File: config.mk
export PLATFORM = asap7
export DESIGN_NAME = decode_issue_reg_way1_flat
export DESIGN_NICKNAME = d
export VERILOG_FILES = /design/src/rtl/decode_issue_reg_way1_if.sv /design/src/rtl/decode_issue_reg_way1.sv /design/src/flat_wrapper.sv
export SDC_FILE = /design/constraint.sdc
export NUM_CORES = 1
export LEC_CHECK = 0
export BUFFER_PORTS_ARGS = -buffer_cell BUFx3_ASAP7_75t_R
export CAP_MARGIN = 10
export CORE_UTILIZATION = 45
export CORNER = WC
export CTS_BUF_LIST = BUFx4_ASAP7_75t_R BUFx8_ASAP7_75t_R
export DETAILED_ROUTE_END_ITERATION = 10
export PLACE_DENSITY_LB_ADDON = 0.2
export RECOVER_POWER = 50
export SETUP_SLACK_MARGIN = 30.0
export SYNTH_ARGS = -nofsm -noshare
export SYNTH_HDL_FRONTEND = slang
export SYNTH_SLANG_ARGS = --single-unit
File: constraint.sdc
# times in ps, capacitances in fF
create_clock -name clk -period 1020 [get_ports clk]
set_clock_uncertainty 20 [all_clocks]
set_input_delay 204 -clock clk [delete_from_list [all_inputs] [get_ports clk]]
set_output_delay 204 -clock clk [all_outputs]
set_load 3 [all_outputs]
File: src/rtl/decode_issue_reg_way1_if.sv
// -----------------------------------------------------------------------------
// decode_issue_reg_way1_if
//   Valid/ready handshake plus the decoded way-1 instruction bundle.
//   master : drives valid and the bundle fields, receives ready
//   slave  : receives valid and the bundle fields, drives ready
//   Parameter XLEN : operand / immediate width
// -----------------------------------------------------------------------------
interface decode_issue_reg_way1_if #(
  parameter int XLEN = 64
);
  logic            valid;
  logic            ready;
  logic [31:0]     inst_addr;
  logic [1:0]      pid;
  logic [4:0]      rd_addr;
  logic            rd_write_enable;
  logic [XLEN-1:0] rs1_read_data;
  logic [XLEN-1:0] rs2_read_data;
  logic [XLEN-1:0] imm;
  logic [6:0]      op_code;
  logic [2:0]      funct3;
  logic [6:0]      funct7;
  logic [5:0]      shamt;

  modport master (
    output valid, inst_addr, pid, rd_addr, rd_write_enable,
           rs1_read_data, rs2_read_data, imm, op_code, funct3, funct7, shamt,
    input  ready
  );

  modport slave (
    input  valid, inst_addr, pid, rd_addr, rd_write_enable,
           rs1_read_data, rs2_read_data, imm, op_code, funct3, funct7, shamt,
    output ready
  );
endinterface

File: src/rtl/decode_issue_reg_way1.sv
// -----------------------------------------------------------------------------
// decode_issue_reg_way1
//   Two-entry elastic pipeline register between the way-1 decoder and the
//   way-1 execute stage. Bundles are held in a 2-deep FIFO; the head entry is
//   presented to execute. valid/ready toward both neighbours come from flops,
//   so there is no combinational path from ready in to ready out. A jump
//   redirect discards every held bundle and any bundle offered that cycle.
//
//   clk        : core clock, rising edge
//   reset_n    : asynchronous active-low reset
//   jumpFlag_i : redirect, flushes the buffer
//   up         : slave side, bundle from the decoder
//   dn         : master side, head bundle to execute
//   count_o    : occupancy 0..2
// -----------------------------------------------------------------------------
module decode_issue_reg_way1 #(
  parameter int XLEN = 64
) (
  input  logic                         clk,
  input  logic                         reset_n,
  input  logic                         jumpFlag_i,
  decode_issue_reg_way1_if.slave       up,
  decode_issue_reg_way1_if.master      dn,
  output logic [1:0]                   count_o
);

  typedef struct packed {
    logic [31:0]     inst_addr;
    logic [1:0]      pid;
    logic [4:0]      rd_addr;
    logic            rd_write_enable;
    logic [XLEN-1:0] rs1_read_data;
    logic [XLEN-1:0] rs2_read_data;
    logic [XLEN-1:0] imm;
    logic [6:0]      op_code;
    logic [2:0]      funct3;
    logic [6:0]      funct7;
    logic [5:0]      shamt;
  } bundle_t;

  // The state encoding doubles as the occupancy count.
  typedef enum logic [1:0] {
    EMPTY = 2'd0,
    ONE   = 2'd1,
    FULL  = 2'd2
  } state_e;

  state_e  state, state_nx;
  logic    wp, rp;
  logic    valid_q, ready_q;
  bundle_t mem [2];
  bundle_t in_bundle;
  bundle_t head;
  logic    push, pop;

  assign in_bundle = '{
    inst_addr:       up.inst_addr,
    pid:             up.pid,
    rd_addr:         up.rd_addr,
    rd_write_enable: up.rd_write_enable,
    rs1_read_data:   up.rs1_read_data,
    rs2_read_data:   up.rs2_read_data,
    imm:             up.imm,
    op_code:         up.op_code,
    funct3:          up.funct3,
    funct7:          up.funct7,
    shamt:           up.shamt
  };

  // A handshake in a flush cycle is neither a push nor a pop.
  assign push = up.valid & ready_q & ~jumpFlag_i;
  assign pop  = valid_q & dn.ready & ~jumpFlag_i;

  // NOTE: every signal written here gets a default first, so no latch is inferred.
  always_comb begin
    state_nx = state;
    if (jumpFlag_i) begin
      state_nx = EMPTY;
    end else begin
      case (state)
        EMPTY:   if (push) state_nx = ONE;
        ONE: begin
          if (push && !pop)      state_nx = FULL;
          else if (pop && !push) state_nx = EMPTY;
        end
        FULL:    if (pop) state_nx = ONE;
        default: state_nx = EMPTY;
      endcase
    end
  end

  // NOTE: state is updated with non-blocking assignments only, so every flop
  // samples the pre-edge values regardless of statement order.
  always_ff @(posedge clk or negedge reset_n) begin
    if (!reset_n) begin
      state   <= EMPTY;
      wp      <= 1'b0;
      rp      <= 1'b0;
      valid_q <= 1'b0;
      ready_q <= 1'b1;
      // NOTE: the storage is reset as well so the bundle outputs read zero
      // after reset; it is only two entries, so this costs almost nothing.
      mem[0]  <= '0;
      mem[1]  <= '0;
    end else begin
      state   <= state_nx;
      valid_q <= (state_nx != EMPTY);
      ready_q <= (state_nx != FULL);
      if (jumpFlag_i) begin
        wp <= 1'b0;
        rp <= 1'b0;
      end else begin
        if (push) begin
          mem[wp] <= in_bundle;
          wp      <= ~wp;
        end
        if (pop) begin
          rp <= ~rp;
        end
      end
    end
  end

  assign head     = mem[rp];
  assign up.ready = ready_q;
  assign count_o  = state;

  assign dn.valid           = valid_q;
  assign dn.inst_addr       = head.inst_addr;
  assign dn.pid             = head.pid;
  assign dn.rd_addr         = head.rd_addr;
  assign dn.rd_write_enable = head.rd_write_enable;
  assign dn.rs1_read_data   = head.rs1_read_data;
  assign dn.rs2_read_data   = head.rs2_read_data;
  assign dn.imm             = head.imm;
  assign dn.op_code         = head.op_code;
  assign dn.funct3          = head.funct3;
  assign dn.funct7          = head.funct7;
  assign dn.shamt           = head.shamt;

endmodule

File: src/flat_wrapper.sv
// flat-port wrapper written by rule: the top's interface ports become plain ports
module decode_issue_reg_way1_flat 
#(
  parameter int XLEN = 64
)
  (clk, reset_n, jumpFlag_i, count_o, up_valid, up_inst_addr, up_pid, up_rd_addr, up_rd_write_enable, up_rs1_read_data, up_rs2_read_data, up_imm, up_op_code, up_funct3, up_funct7, up_shamt, up_ready, dn_valid, dn_inst_addr, dn_pid, dn_rd_addr, dn_rd_write_enable, dn_rs1_read_data, dn_rs2_read_data, dn_imm, dn_op_code, dn_funct3, dn_funct7, dn_shamt, dn_ready);
  decode_issue_reg_way1_if #(.XLEN(XLEN)) up_i ();
  decode_issue_reg_way1_if #(.XLEN(XLEN)) dn_i ();
  input  logic clk;
  input  logic reset_n;
  input  logic jumpFlag_i;
  output logic [1:0] count_o;
  input wire logic [$bits(up_i.valid)-1:0] up_valid;
  input wire logic [$bits(up_i.inst_addr)-1:0] up_inst_addr;
  input wire logic [$bits(up_i.pid)-1:0] up_pid;
  input wire logic [$bits(up_i.rd_addr)-1:0] up_rd_addr;
  input wire logic [$bits(up_i.rd_write_enable)-1:0] up_rd_write_enable;
  input wire logic [$bits(up_i.rs1_read_data)-1:0] up_rs1_read_data;
  input wire logic [$bits(up_i.rs2_read_data)-1:0] up_rs2_read_data;
  input wire logic [$bits(up_i.imm)-1:0] up_imm;
  input wire logic [$bits(up_i.op_code)-1:0] up_op_code;
  input wire logic [$bits(up_i.funct3)-1:0] up_funct3;
  input wire logic [$bits(up_i.funct7)-1:0] up_funct7;
  input wire logic [$bits(up_i.shamt)-1:0] up_shamt;
  output wire logic [$bits(up_i.ready)-1:0] up_ready;
  output wire logic [$bits(dn_i.valid)-1:0] dn_valid;
  output wire logic [$bits(dn_i.inst_addr)-1:0] dn_inst_addr;
  output wire logic [$bits(dn_i.pid)-1:0] dn_pid;
  output wire logic [$bits(dn_i.rd_addr)-1:0] dn_rd_addr;
  output wire logic [$bits(dn_i.rd_write_enable)-1:0] dn_rd_write_enable;
  output wire logic [$bits(dn_i.rs1_read_data)-1:0] dn_rs1_read_data;
  output wire logic [$bits(dn_i.rs2_read_data)-1:0] dn_rs2_read_data;
  output wire logic [$bits(dn_i.imm)-1:0] dn_imm;
  output wire logic [$bits(dn_i.op_code)-1:0] dn_op_code;
  output wire logic [$bits(dn_i.funct3)-1:0] dn_funct3;
  output wire logic [$bits(dn_i.funct7)-1:0] dn_funct7;
  output wire logic [$bits(dn_i.shamt)-1:0] dn_shamt;
  input wire logic [$bits(dn_i.ready)-1:0] dn_ready;
  assign up_i.valid = up_valid;
  assign up_i.inst_addr = up_inst_addr;
  assign up_i.pid = up_pid;
  assign up_i.rd_addr = up_rd_addr;
  assign up_i.rd_write_enable = up_rd_write_enable;
  assign up_i.rs1_read_data = up_rs1_read_data;
  assign up_i.rs2_read_data = up_rs2_read_data;
  assign up_i.imm = up_imm;
  assign up_i.op_code = up_op_code;
  assign up_i.funct3 = up_funct3;
  assign up_i.funct7 = up_funct7;
  assign up_i.shamt = up_shamt;
  assign up_ready = up_i.ready;
  assign dn_valid = dn_i.valid;
  assign dn_inst_addr = dn_i.inst_addr;
  assign dn_pid = dn_i.pid;
  assign dn_rd_addr = dn_i.rd_addr;
  assign dn_rd_write_enable = dn_i.rd_write_enable;
  assign dn_rs1_read_data = dn_i.rs1_read_data;
  assign dn_rs2_read_data = dn_i.rs2_read_data;
  assign dn_imm = dn_i.imm;
  assign dn_op_code = dn_i.op_code;
  assign dn_funct3 = dn_i.funct3;
  assign dn_funct7 = dn_i.funct7;
  assign dn_shamt = dn_i.shamt;
  assign dn_i.ready = dn_ready;
  decode_issue_reg_way1 #(.XLEN(XLEN)) u_core (.clk(clk), .reset_n(reset_n), .jumpFlag_i(jumpFlag_i), .up(up_i), .dn(dn_i), .count_o(count_o));
endmodule
==> summary.txt <==
Worst setup path
  – Crit-path cells: BUFx3, OA21x2, BUFx3
  – WP data arrival: 619 ps
  – Slowest stage cell, crit path: DFFASRHQNx1
  – Crit path max fanout: 51
  – CP required: 796 ps
  – WS Path Type: register to output port
  – CP startpoint kind: register
  – CP Capture Type: output port
  – CP most frequent cell: BUFx3
  – Max incr delay on CP: 202 ps

Finish
  – ANT cells: 0
  – Share of cells above drive strength 1: 34.44%
  – Multi-input logic area: 139.9 um^2
  – Fin nets: 3745
  – Filler instances: 4258
  – Post-route cell area: 445.1 um^2
  – Sequential cell area: 195.6 um^2
  – Syn-to-layout area delta: 21.95%

Routing
  – Starting DRT DRC Count: 576
  – Post-DRT Antenna Nets: 0
  – Residual DRC count: 0
  – Vias: 25870
  – Via density: 6.814
  – M3 wire length: 4.099 mm
  – First-pass DRT Iterations: 4
  – M4 Routed Length: 1.164 mm
  – Final wirelength: 8.754 mm
  – WL/cell: 2.306 um
  – Wire length on M2: 2.979 mm

Floorplanning
  – Ports: 519
  – Starting density of the core: 45.33%
  – Num rows: 105
  – Die ar.: 929.0 um^2
  – Die Wd: 30.48 um
  – Die span in y: 30.48 um
  – Core footprint: 805.3 um^2

STA
  – Worst-margin pin slew: 599.7 ps
  – Fin. Hold Viols: 0
  – RSZ-0062 raised after global routing: no
  – Setup TNS: 0 ps
  – Relative slew slack: -87.40%
  – Final Critical Period: 843.3 ps
  – Final slew viol count: 416
  – Max Freq: 1186 MHz
  – Period utilization: 82.68%
  – Final setup vio count: 0

Global routing
  – Vias in the first global route: 24220
  – Grt ovf: 0
  – Largest net degree at the start of global routing: 89
  – Global Route Usage Sum: 11.17%
  – First-pass GRT wire length: 13.37 mm

CTS
  – Latest clock arrival within the worst-skew pair: 125 ps
  – Cts hold-fix bufs: 0
  – Root Buffer: BUFx8
  – CTS Sinks: 516
  – Maximum clock insertion buffer count: 3
  – Post-CTS Setup Inserts: 0
  – # H-tree levels: 3
  – Post-cts sizing count: 0
  – TritonCTS clock tree: built
  – Worst-path clk slew: 22 ps
  – CTS buffer count: 67

Power
  – P per Cell Area: 3899 nW/um^2
  – Combinational Power Share: 36.3%
  – Switching power: 550.7 uW
  – VDD IR-drop max: 0.001214 V
  – Clk pwr share: 24.3%
  – Net Sw Frac: 31.73%
  – Sequential share of power: 39.4%
  – Internal: 1.181 mW
  – Leakage power total: 4338 nW

Synthesis
  – Syn. warnings: 1
  – Register area share after synthesis: 53.59%
  – Seq cells post-synth: 516
  – Netlist Area Pre-Place: 365.0 um^2
  – Avg Synthesized Cell Area: 0.1461 um^2
  – Count of cell types in the netlist: 24
  – Cells after Synth: 2499

Run status
  – Run status: complete, but fails checks
  – Failing checks: max-slew violations

Job
  – Max-Cap Viols: 0

Place
  – Placer's final routability congestion estimate: 0.5756
  – DP HPWL: 6.156 mm
  – # port buffers: 518
  – Post-DP Area: 427.8 um^2

Min path
  – Hold WC Path Type: primary input to register
final timing paths:
path                                       from              end  cells after the start  slack (ps)
min in group asynchronous               reset_n  u_core.mem[117]                      1         172
worst max register to register  u_core.up.ready  u_core.mem[482]                      5         328
worst max-delay path                  u_core.rp       dn_imm[46]                      3         177
worst min register to register  u_core.mem[222]  u_core.mem[222]                      2          82
worst min-delay path                 jumpFlag_i  u_core.dn.valid                      2          75
max in group asynchronous               reset_n  u_core.up.ready                      2         178
power groups by stage:
stage	clock [mW]	combinational (mW)	sequential, mW
after global placement	0	0.622	0.690
after detailed placement	0	0.628	0.692
after floorplan	0	0.458	0.680
final	0.422	0.631	0.683
after global routing	0.444	0.661	0.691
after CTS	0.426	0.632	0.683
routing by layer:
| metal | up-vias | track usage [%] | part of all wire, % |
|---|---|---|---|
| M7 | - | 0 | 0 |
| M6 | 0 | 0 | 0 |
| M5 | 2 | 4.029 | 5.8 |
| M4 | 431 | 4.952 | 13 |
| M3 | 1706 | 21.43 | 47 |
| M2 | 14380 | 24.92 | 34 |
| M1 | 9352 | - | - |
area by class of cell:
type	count	share of cell area, %
multi-input cells	1550	31.43
repair buffers	572	11.22
tie cells	516	5.071
clock buffers	113	3.934
flip-flops and latches	516	43.95
inverters	262	2.585
clock inverters	5	0.08844
well taps	263	1.723
cells in the mapped netlist:
cell,count,area share (%)
OR2x2,2,0.048
INVx3,1,0.020
OR3x1,2,0.048
AO21x2,8,0.22
INVx1,260,3.1
AO21x1,503,12
NAND2x1,257,6.2
INVx2,1,0.016
NOR2x1,255,6.1
OR4x1,1,0.028
OA21x2,257,7.2
AO221x1,1,0.040
XNOR2x2,2,0.088
NAND3x1,1,0.044
BUFx3,50,1.2
BUFx2,91,1.8
AND4x1,3,0.084
BUFx6f,6,0.24
AND2x2,256,6.1
AOI21x1,1,0.032
BUFx12f,23,1.7
DFFASRHQNx1,516,54
TIEHIx1,1,0.012
AOI211x1,1,0.048
sequential cells by signal (all words and copies together) (netlist names):
| register | count |
|---|---|
| u_core.mem | 510 |
| u_core.up.ready | 1 |
| u_core.dn.valid | 1 |
| u_core.wp | 1 |
| u_core.rp | 1 |
| u_core.count_o | 2 |
layout by cell type (no fill, tap or decap), types with 2 or more instances in the layout:
cell,synthesis,final
NAND2x1,257,257
AO21x1,503,503
OR2x2,2,2
NOR2x1,255,255
BUFx5,0,6
OR3x1,2,2
AO21x2,8,8
INVx4,0,2
OA21x2,257,257
AND4x1,3,3
XNOR2x2,2,2
BUFx3,50,522
BUFx2,91,39
INVx1,260,260
BUFx4,0,31
INVx3,1,4
BUFx6f,6,5
AND2x2,256,256
TIEHIx1,1,516
DFFASRHQNx1,516,516
BUFx8,0,82
worst max-delay path: cells and delay by family, from the launching register on:
kind | cells | cell delay, ps
AOI/OAI and AO/OA | 1 | 76
DFF | 1 | 202
buffers and inverters | 2 | 177
logic make-up (layout without fill, tap and decap cells):
group	count (synthesis)	in the layout	share of synthesized area, %
other	1	516	0.01198
flip-flops	516	516	53.59
XOR/XNOR	2	2	0.08788
AND/OR/NAND/NOR	777	777	18.66
buffers and inverters	432	952	8.061
AO/OA/AOI/OAI	771	771	19.59
metrics by stage:
stage          power (mW)  hold slack (ps)  worst slack (ps)  instances  utilization (%)
6_report            1.736            74.94             176.7       3797            55.27
5_1_grt             1.796            65.25             113.8       3797            55.27
4_1_cts             1.741            57.64             172.2       3797            55.35
3_5_place_dp        1.319            81.19             315.0       3679            53.13
3_3_place_gp        1.312            81.43             325.9       3679            53.13
2_1_floorplan       1.139            79.08             500.2       3014                -
(Power assumes the default switching activity.)
